**config.mk**
```make
export PLATFORM = asap7
export DESIGN_NAME = frog_position
export DESIGN_NICKNAME = d
export VERILOG_FILES = /design/src/rtl/frogger_pkg.sv /design/src/rtl/frog_position.sv
export SDC_FILE = /design/constraint.sdc
export NUM_CORES = 1
export LEC_CHECK = 0
export ABC_AREA = 1
export BUFFER_PORTS_ARGS = -buffer_cell BUFx3_ASAP7_75t_R
export CORE_MARGIN = 0.5
export CORE_UTILIZATION = 50
export CORNER = TC
export DETAILED_ROUTE_END_ITERATION = 7
export PLACE_DENSITY = 0.75
export SLEW_MARGIN = 20
export SYNTH_ARGS = -nofsm -noshare
export SYNTH_HDL_FRONTEND = slang
export SYNTH_SLANG_ARGS = --single-unit
export TNS_END_PERCENT = 5
```
**constraint.sdc**
```tcl
# times in ps, capacitances in fF
create_clock -name clk -period 571 [get_ports clk]
set_clock_uncertainty 5 [all_clocks]
set_input_delay 28.55 -clock clk [delete_from_list [all_inputs] [get_ports clk]]
set_output_delay 28.55 -clock clk [all_outputs]
set_load 3 [all_outputs]
```
**src/rtl/frogger_pkg.sv**
```systemverilog
// Shared game definitions: FSM state encoding and default playfield geometry.
package frogger_pkg;

  typedef enum logic [1:0] {
    PLAY      = 2'd0,
    SCORED    = 2'd1,
    SQUASHED  = 2'd2,
    GAME_OVER = 2'd3
  } frog_state_t;

  localparam int DEFAULT_ROWS      = 16;
  localparam int DEFAULT_COLS      = 16;
  localparam int DEFAULT_START_COL = 7;

endpackage

```
**src/rtl/frog_position.sv**
```systemverilog
// Frog position, lives and score tracker: moves on single-cycle pulses, dies on hazard,
// scores on reaching row 0, and holds for a respawn delay after either event.
module frog_position
  import frogger_pkg::*;
#(
  parameter int ROWS           = DEFAULT_ROWS,
  parameter int COLS           = DEFAULT_COLS,
  parameter int START_COL      = DEFAULT_START_COL,
  parameter int RESPAWN_CYCLES = 50_000_000,
  parameter int LIVES          = 3
) (
  input  logic                    clk,
  input  logic                    reset,
  input  logic                    up,
  input  logic                    down,
  input  logic                    left,
  input  logic                    right,
  input  logic                    hazard,
  output logic [$clog2(ROWS)-1:0] row,
  output logic [$clog2(COLS)-1:0] col,
  output logic [2:0]              lives,
  output logic [3:0]              score,
  output logic                    win,
  output logic                    dead,
  output logic                    game_over
);

  localparam int RW    = $clog2(ROWS);
  localparam int CW    = $clog2(COLS);
  localparam int CNT_W = (RESPAWN_CYCLES > 1) ? $clog2(RESPAWN_CYCLES) : 1;

  localparam logic [RW-1:0]    ROW_LAST  = RW'(ROWS - 1);
  localparam logic [CW-1:0]    COL_LAST  = CW'(COLS - 1);
  localparam logic [CW-1:0]    COL_START = CW'(START_COL);
  localparam logic [2:0]       LIVES_INI = 3'(LIVES);
  localparam logic [CNT_W-1:0] CNT_LAST  = CNT_W'(RESPAWN_CYCLES - 1);

  frog_state_t      state_q, state_d;
  logic [RW-1:0]    row_q, row_d;
  logic [CW-1:0]    col_q, col_d;
  logic [2:0]       lives_q, lives_d;
  logic [3:0]       score_q, score_d;
  logic             win_q, win_d;
  logic             dead_q, dead_d;
  logic [CNT_W-1:0] cnt_q, cnt_d;
  logic             single_move;

  assign single_move = $onehot({up, down, left, right});

  always_comb begin
    state_d = state_q;
    row_d   = row_q;
    col_d   = col_q;
    lives_d = lives_q;
    score_d = score_q;
    win_d   = 1'b0;
    dead_d  = 1'b0;
    cnt_d   = cnt_q;

    unique case (state_q)
      PLAY: begin
        if (hazard) begin
          // Hazard wins over any simultaneous move; the last life ends the game.
          dead_d  = 1'b1;
          lives_d = lives_q - 3'd1;
          cnt_d   = '0;
          state_d = (lives_q == 3'd1) ? GAME_OVER : SQUASHED;
        end else if (single_move) begin
          if (up && row_q != '0) begin
            row_d = row_q - RW'(1);
            if (row_q == RW'(1)) begin
              win_d   = 1'b1;
              cnt_d   = '0;
              state_d = SCORED;
              if (score_q != 4'd15) score_d = score_q + 4'd1;
            end
          end
          if (down && row_q != ROW_LAST) row_d = row_q + RW'(1);
          if (left && col_q != '0)       col_d = col_q - CW'(1);
          if (right && col_q != COL_LAST) col_d = col_q + CW'(1);
        end
      end

      SCORED, SQUASHED: begin
        if (cnt_q == CNT_LAST) begin
          state_d = PLAY;
          row_d   = ROW_LAST;
          col_d   = COL_START;
          cnt_d   = '0;
        end else begin
          cnt_d = cnt_q + CNT_W'(1);
        end
      end

      GAME_OVER: ;

      default: state_d = PLAY;
    endcase
  end

  always_ff @(posedge clk or posedge reset) begin
    if (reset) begin
      state_q <= PLAY;
      row_q   <= ROW_LAST;
      col_q   <= COL_START;
      lives_q <= LIVES_INI;
      score_q <= 4'd0;
      win_q   <= 1'b0;
      dead_q  <= 1'b0;
      cnt_q   <= '0;
    end else begin
      state_q <= state_d;
      row_q   <= row_d;
      col_q   <= col_d;
      lives_q <= lives_d;
      score_q <= score_d;
      win_q   <= win_d;
      dead_q  <= dead_d;
      cnt_q   <= cnt_d;
    end
  end

  assign row       = row_q;
  assign col       = col_q;
  assign lives     = lives_q;
  assign score     = score_q;
  assign win       = win_q;
  assign dead      = dead_q;
  assign game_over = (state_q == GAME_OVER);

endmodule

```
* After elaboration in Yosys (flattened, before gate mapping) *
Cells that the tools add are included.

storage, ports and cells
  register bits = 45
  input bits = 7
  output and inout port bits = 18
  word-level logic and storage cells = 84

cells by class
  $add $sub $neg = 10
  eq/ne operators = 18
  multiplexer cells = 32
  bitwise gates (word level) = 1
  reduce and logical (&&, ||, !) cells = 15

operators by type and width
  kind                                                                   count
  26-bit two-way mux                                                     5
  26-bit case mux with 2 select lines                                    1
  4-bit two-way mux                                                      10
  26-bit by 1-bit adder with 26-bit output, second input constant        1
  26-bit equality test, second input constant                            1
  4-bit case mux with 2 select lines                                     2
  3-bit != test, second input constant                                   5
  5-bit AND reduction                                                    3
  4-bit by 1-bit adder with 4-bit output, second input constant          3
  4-bit != test, second input constant                                   3
  2-bit two-way mux                                                      5
  1-bit two-way mux                                                      8
  4-bit nonzero test                                                     2
  4-bit by 1-bit subtractor with 4-bit output, second input constant     2
  3-bit by 1-bit equality test with 1-bit output, second input constant  2
  2-bit != test, second input constant                                   3
  6-bit AND reduction                                                    1
  1-bit by 1-bit adder with 2-bit output                                 2
  2-bit equality test, second input constant                             2
  4-bit by 1-bit equality test with 1-bit output, second input constant  1
  1-bit logical AND                                                      4
  2-bit case mux with 2 select lines                                     1
  4-bit AND reduction                                                    1
  2-bit by 2-bit adder with 3-bit output                                 1
  7 further kinds                                                        7

* Logic depth before layout (Yosys ltp) *
Gate-level depths: netlist of run 1.

  depth in word-level cells = 7
  depth in mapped cells = 9
  gate-level depth less buffers = 8

* Worst setup path before layout of run 1 *
OpenSTA, ideal clock, no wires.

  kind = reg-to-reg
  start = register cnt_q[0]
  end = register cnt_q[17]
  library setup time = 27.2 ps
  arrival time = 249.2 ps
  data required time = 538.8 ps
  path slack = 289.6 ps
  cell stages (with the launch flop) = 8
  path buffers = 1
  period minus slack after synthesis = 281.4 ps
  cells stage by stage = DFFASRHQNx1 NOR2x1 AND2x2 AND3x1 BUFx3 NAND2x1 XNOR2x2 OAI22x1

on the way
  cells in the longest elaborated chain, start to end = 3
  elaborated cells on any way between the ends = 4
  those cells by class = 1 x add/sub; 1 x eq/ne; 2 x mux

ends and longest elaborated chain
  element                                                                           RTL line                                  RTL
  start: declaration                                                                frog_position.sv:45                       logic [CNT_W-1:0] cnt_q, cnt_d;
  start signal: assignment                                                          frog_position.sv:119                      cnt_q <= cnt_d;
  26-bit by 1-bit adder with 26-bit output or 26-bit equality test (tied branches)  frog_position.sv:91, frog_position.sv:85
  26-bit two-way mux *                                                              frog_position.sv:85                       if (cnt_q == CNT_LAST) begin
  26-bit case mux with 2 select lines *                                             frog_position.sv:60                       unique case (state_q)

Every way passes the cells marked *; elsewhere a longest branch is shown, timed or not.
A chain may end at the register's enable or synchronous reset.

* Worst setup path in the final report of run 1 *
  start = register state_q[0]
  end = register row_q[0], in the netlist row[0]

on the way
  cells in the longest elaborated chain, start to end = 4
  elaborated cells on any way between the ends = 11
  those cells by class = 6 x eq/ne; 1 x mux; 4 x reduce/logical

ends and longest elaborated chain
  element                                                                                RTL line              RTL
  start: declaration                                                                     frog_position.sv:38   frog_state_t state_q, state_d;
  start signal: assignment                                                               frog_position.sv:112  state_q <= state_d;
  2-bit by 1-bit equality test with 1-bit output or 2-bit equality test (tied branches)  frog_position.sv:60
  2-bit OR reduction                                                                     frog_position.sv:60
  2-bit != test (no line) or 2-bit nonzero test (tied branches)                          --
  5-bit AND reduction (no line)                                                          --
  end signal: assignment                                                                 frog_position.sv:113  row_q <= row_d;
  end: declaration                                                                       frog_position.sv:39   logic [RW-1:0] row_q, row_d;

Several ways; a longest one is shown, not always the timed one.

==> summary.txt, run 1 <==
Worst setup path
  • Crit path DAT: 367 ps
  • Worst path bufs/invs: 2
  • Worst Path Max Fanout: 15
  • Cells along the critical path: INVx1 -> NAND2x2 -> NAND2x2 -> INVx3 -> AOI21x1 -> OR2x2 -> OAI21x1
  • Most used cell, CP: NAND2x2
  • Startpoint types: flip-flop
  • Critical-path top delay cell: DFFASRHQNx1
  • CP peak stage delay: about 82 ps
  • CP Capture Type: flip-flop
  • Family with the most delay on the worst path: simple AND/OR/NAND/NOR gates
  • Critical path required time: 603 ps
  • Worst Path Class, Setup: reg -> reg

Outcome
  • Status: complete, no violations

Clock network
  • Worst skew pair latency: 55 ps
  • CTS Buf Count: 5
  • Post-CTS Setup Bufs: 0
  • Clock Tree Buf Depth: 2
  • Root buffer cell: BUFx2
  • CTS sink count: 45
  • CTS tree: done
  • CTS H-Tree Depth: 2
  • Reg clk slew, reported paths: roughly 41 ps

Detailed routing
  • M3 wire length: between 400 and 500 um
  • DR WL/cell: 1.57 um
  • Top sig layer: M5
  • Drt total wl: approximately 780 um
  • M4 wire length: 51 um
  • Detail Route Antenna Nets: 0
  • Drt drc: 0
  • Via Count: around 3100
  • Vias per Instance: between 6 and 7
  • Wl on M2: about 300 um
  • Drt pass-1 iters: 2
  • Initial DRC Count: 73

STA
  • Slew margin rel.: around a third
  • Tmin final: roughly 340 ps
  • Worst Tran Pin Value: approximately 210 ps
  • RSZ-0062 raised after global routing: false
  • Count of final setup violators: 0
  • WHS: between 7 and 8 ps
  • Fin. max-slew vios: 0
  • Hold Fails Final Rpt: 0
  • Maximum clock frequency: 2.98 GHz
  • Fin crit share: about three fifths
  • Fin Setup TNS: 0 ps

Synth
  • Compound-Gate Fraction of Synth Area: between 20 and 25%
  • Synth Flop Type: DFFASRHQNx1
  • Synth top area share: approximately 36%
  • XOR/XNOR share of the synthesized area: 8.70%
  • Simple logic cell fraction of the synthesized area: 28.3%
  • Syn Inst Count: between 300 and 400
  • Syn_area_per_cell: 0.136 um2
  • Sequential element share of the synthesized area: between 30% and 40%
  • Top area cells in the synthesized netlist: DFFASRHQNx1 (36%), OAI21x1 (10%), NOR2x1 (7.5%)
  • Number of synthesized register bits: between 40 and 50
  • Largest family of logic cells by synthesized area: simple AND/OR/NAND/NOR gates
  • Async set-reset flop share out of synthesis: between 90% and 100%
  • Synth Warn #: 1
  • Post-synth top area cell: DFFASRHQNx1
  • Post-synthesis instance area: between 40 and 50 um2
  • Adder-cell share of the synthesized area: less than 1%
  • Netlist cell types: 32

Floorplanning
  • Initial Util: between 50% and 60%
  • Core Area: approximately 94 um2
  • Row Count: 36
  • Die Area: roughly 120 um2
  • IO Count: 25
  • Die Span Y: 10.8 um
  • Die width: approximately 11 um

Finish
  • Multi-input logic area: 27.7 um2
  • Final Net Count: 430
  • Commonest cells after routing, fill and taps aside: INVx1 (45), DFFASRHQNx1 (45), TIEHIx1 (45)
  • Post-layout util: around 57%
  • Final non-filler cell total: 495
  • ANT cells: 0
  • Layout area overhead: 12.9%
  • Layout cell share with drive strength beyond 1: around 28%
  • Seq. cell area: between 15 and 20 um2
  • Fillers: a little over 500

Power
  • Worst vdd ir: 0.794 mV
  • Total design power: roughly 140 uW
  • Leakage: approximately 0.045 uW
  • Power Dens Cells: around 2600 nW/um2

Hold path
  • Worst hold path type: in -> async

Global routing
  • Vias in the first global route: ~3000
  • GRT Overall Usage: under 10%
  • First-pass GRT wire length: roughly 1300 um
  • Largest net degree at the start of global routing: 46
  • Remaining Overflow, GRT: 0

Placed design
  • Placer Congestion: 0.543
  • Port-buffer cells: 24
  • Post-Place Cells: 487
  • DP HPWL: 605 um

Run
  • Number of max-cap violations: 0
[metrics by stage]
stage	area (um2)	setup WS [ps]
after global placement	53.4	251
after floorplan	49.8	290
after detailed placement	53.4	243
after global routing	54.1	223
final	54.1	236
after CTS	54.1	239
[sequential cells by signal (all words and copies together), names as in the netlist]
register and flops:
col 4, win 1, cnt_q 26, dead 1
score 4, state_q 2, row 4, lives 3
[worst register-to-register path: cells and delay by family, from the launching register on]
family | cells | stage delay [ps]
DFF | 1 | 82
buffers and inverters | 2 | 61
AOI/OAI and AO/OA | 2 | 59
and+or+nand+nor | 3 | 110
[area by class of cell]
type | instances | area share [%]
clock buffer | 6 | 1.05
clock inverter | 1 | 0.135
inverter | 53 | 4.56
multi-input combinational | 248 | 51.2
tap | 72 | 3.88
timing repair buffer | 25 | 4.02
sequential | 45 | 31.5
tie | 45 | 3.64
[final timing paths]
kind,start,to,slack (ps),depth (start not counted)
setup / recovery,state_q[0],row[0],236,7
hold / removal,reset,lives[2],7,2
setup reg to reg,state_q[0],row[0],236,7
hold reg to reg,cnt_q[23],cnt_q[23],53,1
max in group asynchronous,reset,col[2],457,2
min in group clk,hazard,state_q[1],8,4
[power by group]
part	internal, uW	switching (uW)	total (uW)	leakage [uW]
Combinational	9.71	15.1	24.9	0.0367
Clock	17.1	29.7	46.7	0.000725
Sequential	67.8	1.77	69.6	0.00797
[per-layer routing]
layer / track usage (%) / vias to the layer above
M1: - / 1223
M2: 21.3 / 1755
M3: 19.0 / 133
M4: 1.43 / 17
M5: 1.55 / 0
M6: 0 / 0
M7: 0 / -
[synth_stat cells (2+ instances only)]
cell type and instances:
OA21x2 2, OAI22x1 8, AO22x2 8, NOR2x1 41
OR3x1 2, XNOR2x2 5, NOR2x2 5, NAND3x1 5
OR2x2 3, AO21x1 11, AOI21x1 11, BUFx6f 3
INVx2 5, XOR2x2 21, NAND2x1 30, NAND2x2 7
INVx1 46, AND2x2 23, BUFx3 2, DFFASRHQNx1 45
INVx3 2, OR4x1 3, OAI21x1 42, AND3x1 15
[cells by family (layout without fill, tap and decap cells)]
| group | after synthesis | count (layout) |
|---|---|---|
| fa+ha+maj | 1 | 1 |
| other cells | 1 | 45 |
| buf+inv | 59 | 85 |
| simple gates | 138 | 138 |
| flops | 45 | 45 |
| compound gates | 83 | 83 |
| xor+xnor | 26 | 26 |
[timing repair]
action / 4_1_cts / 5_1_grt
hold buffers: 1 / 0
endpoints found under the hold margin: 3 / 0
resized for setup: 0 / 0
No activity file was read; power rests on OpenSTA's default activity.
==> run 2: changes to the inputs <==
Settings changed: PLACE_DENSITY 0.75 to 0.77.
Clock period 571 ps to 285 ps, I/O delays scaled along.
==> run 2 against run 1 <==
Net effect:
- maximum frequency is 23% higher
- worst setup slack worse by 220 ps
- global-route usage grew 0.46 points
- clock power rose by 91%
- wire length rose by 4.3%
- first-iteration DRC count shrank 33%
- via count increased by 4.8%
- sequential share of layout area is 2.2 points lower
==> summary.txt, run 2 (synthesis results as in run 1) <==
Power
  • Total design power: around 280 uW
  • Worst vdd ir: around 1.8 mV
  • Power Dens Cells: ~4900 nW/um2
  • Leakage: 0.0541 uW

Placed design
  • Port-buffer cells: 24
  • DP HPWL: 659 um
  • Placer Congestion: 0.547
  • Post-Place Cells: 525

Worst setup path
  • Worst Path Class, Setup: reg -> reg
  • Critical path required time: ~320 ps
  • CP Capture Type: flip-flop
  • Startpoint types: flip-flop
  • FF-to-FF path depth: 8
  • Crit path DAT: between 300 and 400 ps
  • R2r setup slk: 12 ps
  • FF-to-FF End: cnt_q[23]
  • Worst R2R Start: cnt_q[7]
  • Worst Path Max Fanout: 6

Finish
  • Layout area overhead: 21.3%
  • Max reg flops: 26
  • Commonest cells after routing, fill and taps aside: BUFx3 (65), INVx1 (45), DFFASRHQNx1 (45), TIEHIx1 (45), OAI21x1 (42)
  • Biggest register: cnt_q
  • Commonest non-fill, non-tap cell in the layout: BUFx3
  • Final non-filler cell total: between 500 and 600
  • Final Net Count: approximately 480
  • ANT cells: 0
  • Layout cell share with drive strength beyond 1: a little over a third

Hold path
  • WHS Path Cells: 4
  • Worst hold path type: in -> reg
  • Hold wc startpoint: down
  • Hold EP: row[3]

STA
  • Maximum clock frequency: around 3.7 GHz
  • Fin Setup TNS: 0 ps
  • Slew margin rel.: a little over three fifths
  • Hold Fails Final Rpt: 0
  • Count of final setup violators: 0
  • Fin. max-slew vios: 0
  • RSZ-0062 raised after global routing: false
  • Fin crit share: 95.9%
  • Tmin final: about 270 ps
  • Worst Tran Pin Value: around 120 ps

Detailed routing
  • Vias per Instance: approximately 6.1
  • Initial DRC Count: 49
  • Via Count: between 3000 and 4000
  • Drt pass-1 iters: 4
  • DR WL/cell: 1.50 um
  • Drt drc: 0
  • Drt total wl: a little over 800 um
  • Detail Route Antenna Nets: 0

Floorplanning
  • Die Area: 116 um2
  • Initial Util: just over 50%
  • Row Count: 36
  • Core Area: around 94 um2
  • IO Count: 25
  • Die Span Y: between 10 and 15 um
  • Die width: roughly 11 um

Global routing
  • Largest net degree at the start of global routing: 24
  • Vias in the first global route: between 3000 and 4000
  • First-pass GRT wire length: 1390 um
  • GRT Overall Usage: a little under a tenth
  • Remaining Overflow, GRT: 0

Clock network
  • Root buffer cell: BUFx2
  • CTS Buf Count: 5
  • CTS sink count: between 40 and 50
  • CTS tree: done
  • CTS H-Tree Depth: 2
  • Worst skew pair latency: between 50 and 60 ps
  • Reg clk slew, reported paths: ~38 ps
  • Clock Tree Buf Depth: 2

Outcome
  • Status: complete, no violations

Run
  • Number of max-cap violations: 0
==> run 2: cell type report <==
| cell class | count | area [um2] |
|---|---|---|
| well taps | 72 | 2.10 |
| flip-flops and latches | 45 | 17.1 |
| inverters | 53 | 2.46 |
| clock buffers | 6 | 0.569 |
| tie cells | 45 | 1.97 |
| fillers | 514 | 36.4 |
| repair buffers | 71 | 6.27 |
| multi-input cells | 248 | 27.7 |
==> run 2: how the worst max path moves through the flow <==
| stage | start | end | slack, ps | depth (start not counted) |
|---|---|---|---|---|
| CTS | state_q[0] | state_q[0] | 4 | 6 |
| detailed placement | state_q[1] | row[2] | -1 | 7 |
| global route | cnt_q[17] | cnt_q[25] | 4 | 9 |
| global placement | state_q[1] | row[0] | 5 | 7 |
| floorplan | cnt_q[0] | cnt_q[17] | 4 | 7 |
| finish | cnt_q[7] | cnt_q[23] | 12 | 8 |
==> run 2: critical path, stage by stage, from the launching register on <==
cell and delay [ps]:
DFFASRHQNx1 84, NAND2x1 26, NOR2x1 21, NAND3x2 20
NOR2x2 20, NOR2x2 24, BUFx3 28, AOI21x1 13
AOI21x1 13
==> run 2: timing repair <==
action / CTS / global route
hold endpoints to repair: 25 / 0
gates resized for setup: 0 / 1
setup buffers: 2 / 3
endpoints found under the setup margin: 4 / 7
pin swaps: 0 / 1
hold buffers: 4 / 0
==> run 2: metrics by stage <==
step                cell area (um2)  setup WS, ps  utilization [%]  hold slack (ps)
finish                         58.1          11.6             61.5             5.09
global route                   58.1          4.22             61.5             2.03
CTS                            57.8          3.59             61.2             3.07
detailed placement             56.7         -1.26             60.0             37.6
global placement               56.7          4.86             60.0             37.1
floorplan                      49.8          3.57                -             22.6
==> run 2: report_power, final <==
part	internal [uW]	total, uW	switching, uW
Clock	32.8	89.4	56.6
Combinational	22.3	54.3	32.0
Sequential	136	138	2.54
Total	191	282	91.2
==> run 2: routing by layer <==
metal	up-vias	routed length (um)	share of wire (%)	track usage, %
M7	-	0	0	0
M6	0	0	0	0
M5	0	9	1.1	1.59
M4	16	49	6.1	1.79
M3	134	446	55	20.9
M2	1815	302	37	21.0
M1	1314	-	-	-
==> run 3: changes to the inputs <==
Settings changed: MAX_ROUTING_LAYER set to M5.
==> run 3 against run 2 <==
Net effect:
- worst hold slack got worse by 0.56 ps
- sequential power about the same
- worst setup slack improved by 1.8 ps
- cell area decreased by 0.15%
- final cell count decreased by 0.19%
- total power about the same
- clock-buffer cell count unchanged
- clock power about the same
- sequential share of layout area about the same
- largest cell class unchanged
==> summary.txt, run 3 (synthesis results as in run 1) <==
Floorplanning
  • Die width: between 10 and 15 um
  • IO Count: 25
  • Die Area: about 120 um2
  • Core Area: 94.5 um2
  • Row Count: 36
  • Initial Util: around 51%
  • Die Span Y: approximately 11 um

Clock network
  • CTS tree: done
  • CTS H-Tree Depth: 2
  • CTS sink count: between 40 and 50
  • CTS Buf Count: 5
  • Reg clk slew, reported paths: ~39 ps
  • Root buffer cell: BUFx2
  • Worst skew pair latency: about 56 ps
  • Clock Tree Buf Depth: 2

Power
  • Clk pwr share: 31.6%
  • Worst vdd ir: between 1.5 and 2 mV
  • Switching Fraction: 32.3%
  • Power Dens Cells: approximately 4900 nW/um2
  • Leakage: 0.0539 uW
  • Comb pwr share: ~19%
  • Sw power: a little over 90 uW
  • Int Pwr: 191 uW
  • Reg power frac: between 40 and 50%

Finish
  • Layout cell share with drive strength beyond 1: 35.3%
  • ANT cells: 0
  • Commonest non-fill, non-tap cell in the layout: BUFx3
  • Max reg flops: 26
  • Post-layout util: between 60% and 70%
  • Final Net Count: 475
  • Layout area overhead: 21.1%
  • Fillers: 526
  • Commonest cells after routing, fill and taps aside: BUFx3 (64), INVx1 (45), DFFASRHQNx1 (45), TIEHIx1 (45), OAI21x1 (42)
  • Biggest register: cnt_q

STA
  • Fin crit share: between 90% and 100%
  • Maximum clock frequency: 3.68 GHz
  • Worst Tran Pin Value: 120 ps
  • Count of final setup violators: 0
  • Fin. max-slew vios: 0
  • Fin Setup TNS: 0 ps
  • Tmin final: ~270 ps
  • Hold Fails Final Rpt: 0
  • WHS: between 4 and 5 ps
  • RSZ-0062 raised after global routing: false
  • Slew margin rel.: 62.7%

Detailed routing
  • Initial DRC Count: 19
  • Drt pass-1 iters: 2
  • Detail Route Antenna Nets: 0
  • Drt drc: 0
  • Vias per Instance: around 6.2
  • Drt total wl: around 820 um
  • Via Count: 3321
  • DR WL/cell: around 1.5 um

Worst setup path
  • Worst path bufs/invs: 3
  • Crit path DAT: 303 ps
  • WP depth: 8
  • Startpoint types: flip-flop
  • Critical path required time: between 300 and 400 ps
  • Critical-path top delay cell: DFFASRHQNx1
  • Worst Path Class, Setup: reg -> reg
  • CP Capture Type: flip-flop
  • Cells along the critical path: INVx1 -> NAND2x2 -> NAND2x2 -> INVx3 -> BUFx3 -> AND2x2 -> OAI21x1 -> OAI21x1
  • CP peak stage delay: 81 ps
  • FF-to-FF path depth: 8
  • Family with the most delay on the worst path: flip-flops
  • Worst Path Max Fanout: 9

Placed design
  • Port-buffer cells: 24
  • Placer Congestion: between 0.5 and 0.6
  • DP HPWL: 660 um

Hold path
  • WHS Path Cells: 4
  • Worst hold path type: in -> reg

Global routing
  • Largest net degree at the start of global routing: 24
  • GRT Overall Usage: between 10% and 20%
  • Vias in the first global route: ~3200
  • Remaining Overflow, GRT: 0
  • First-pass GRT wire length: approximately 1400 um

Outcome
  • Status: complete, no violations

Run
  • Number of max-cap violations: 0
## run 3: tightest hold or removal path, stage by stage
cell and delay, ps:
BUFx3 18, AND3x2 21, OAI21x1 12, NOR2x1 18
## run 3: worst paths after layout
check	from	slack (ps)	end
worst max-delay path	state_q[1]	13	col[3]
min in group asynchronous	reset	6	cnt_q[19]
worst min register to register	cnt_q[23]	55	cnt_q[23]
worst min-delay path	up	5	win
max in group asynchronous	reset	170	cnt_q[3]
worst max register to register	state_q[1]	13	col[3]
## run 3: final cells by class
type                            instances  area [um2]  share of cell area, %
Timing Repair Buffer                   70        6.18                   10.7
Multi-Input combinational cell        248        27.7                   47.7
Tie cell                               45        1.97                   3.39
Tap cell                               72        2.10                   3.62
Inverter                               53        2.46                   4.25
Sequential cell                        45        17.1                   29.4
Clock buffer                            6       0.569                  0.980
## run 3: repair_timing
| action | 4_1_cts | 5_1_grt |
|---|---|---|
| setup buffers | 2 | 2 |
| pin swaps | 0 | 1 |
| gates resized for setup | 0 | 1 |
| hold buffers | 4 | 0 |
| gates cloned | 0 | 0 |
| setup endpoints to repair | 4 | 8 |
| hold endpoints to repair | 25 | 0 |
## run 3: layer usage
metal	up-vias	share of wire, %	routed length [um]	global-route usage, %
M7	-	0	0	-
M6	0	0	0	-
M5	0	1.5	12	1.70
M4	15	5.4	44	1.57
M3	116	57	465	21.4
M2	1878	36	296	21.8
M1	1312	-	-	-
## run 3: through the flow
step	area (um2)	worst slack [ps]	instances	total power (uW)
after CTS	57.8	4.84	537	283
final	58.0	13.4	539	282
after floorplan	49.8	3.57	397	184
after detailed placement	56.7	0.0661	525	197
after global routing	58.0	2.84	539	292
after global placement	56.7	4.89	525	196
## run 3: power groups by stage
stage | sequential [uW] | clock [uW] | combinational, uW
floorplan | 144 | 0 | 40.1
global placement | 143 | 0 | 52.8
detailed placement | 143 | 0 | 53.4
CTS | 138 | 90.1 | 54.4
global route | 138 | 95.7 | 57.5
finish | 138 | 89.2 | 54.5
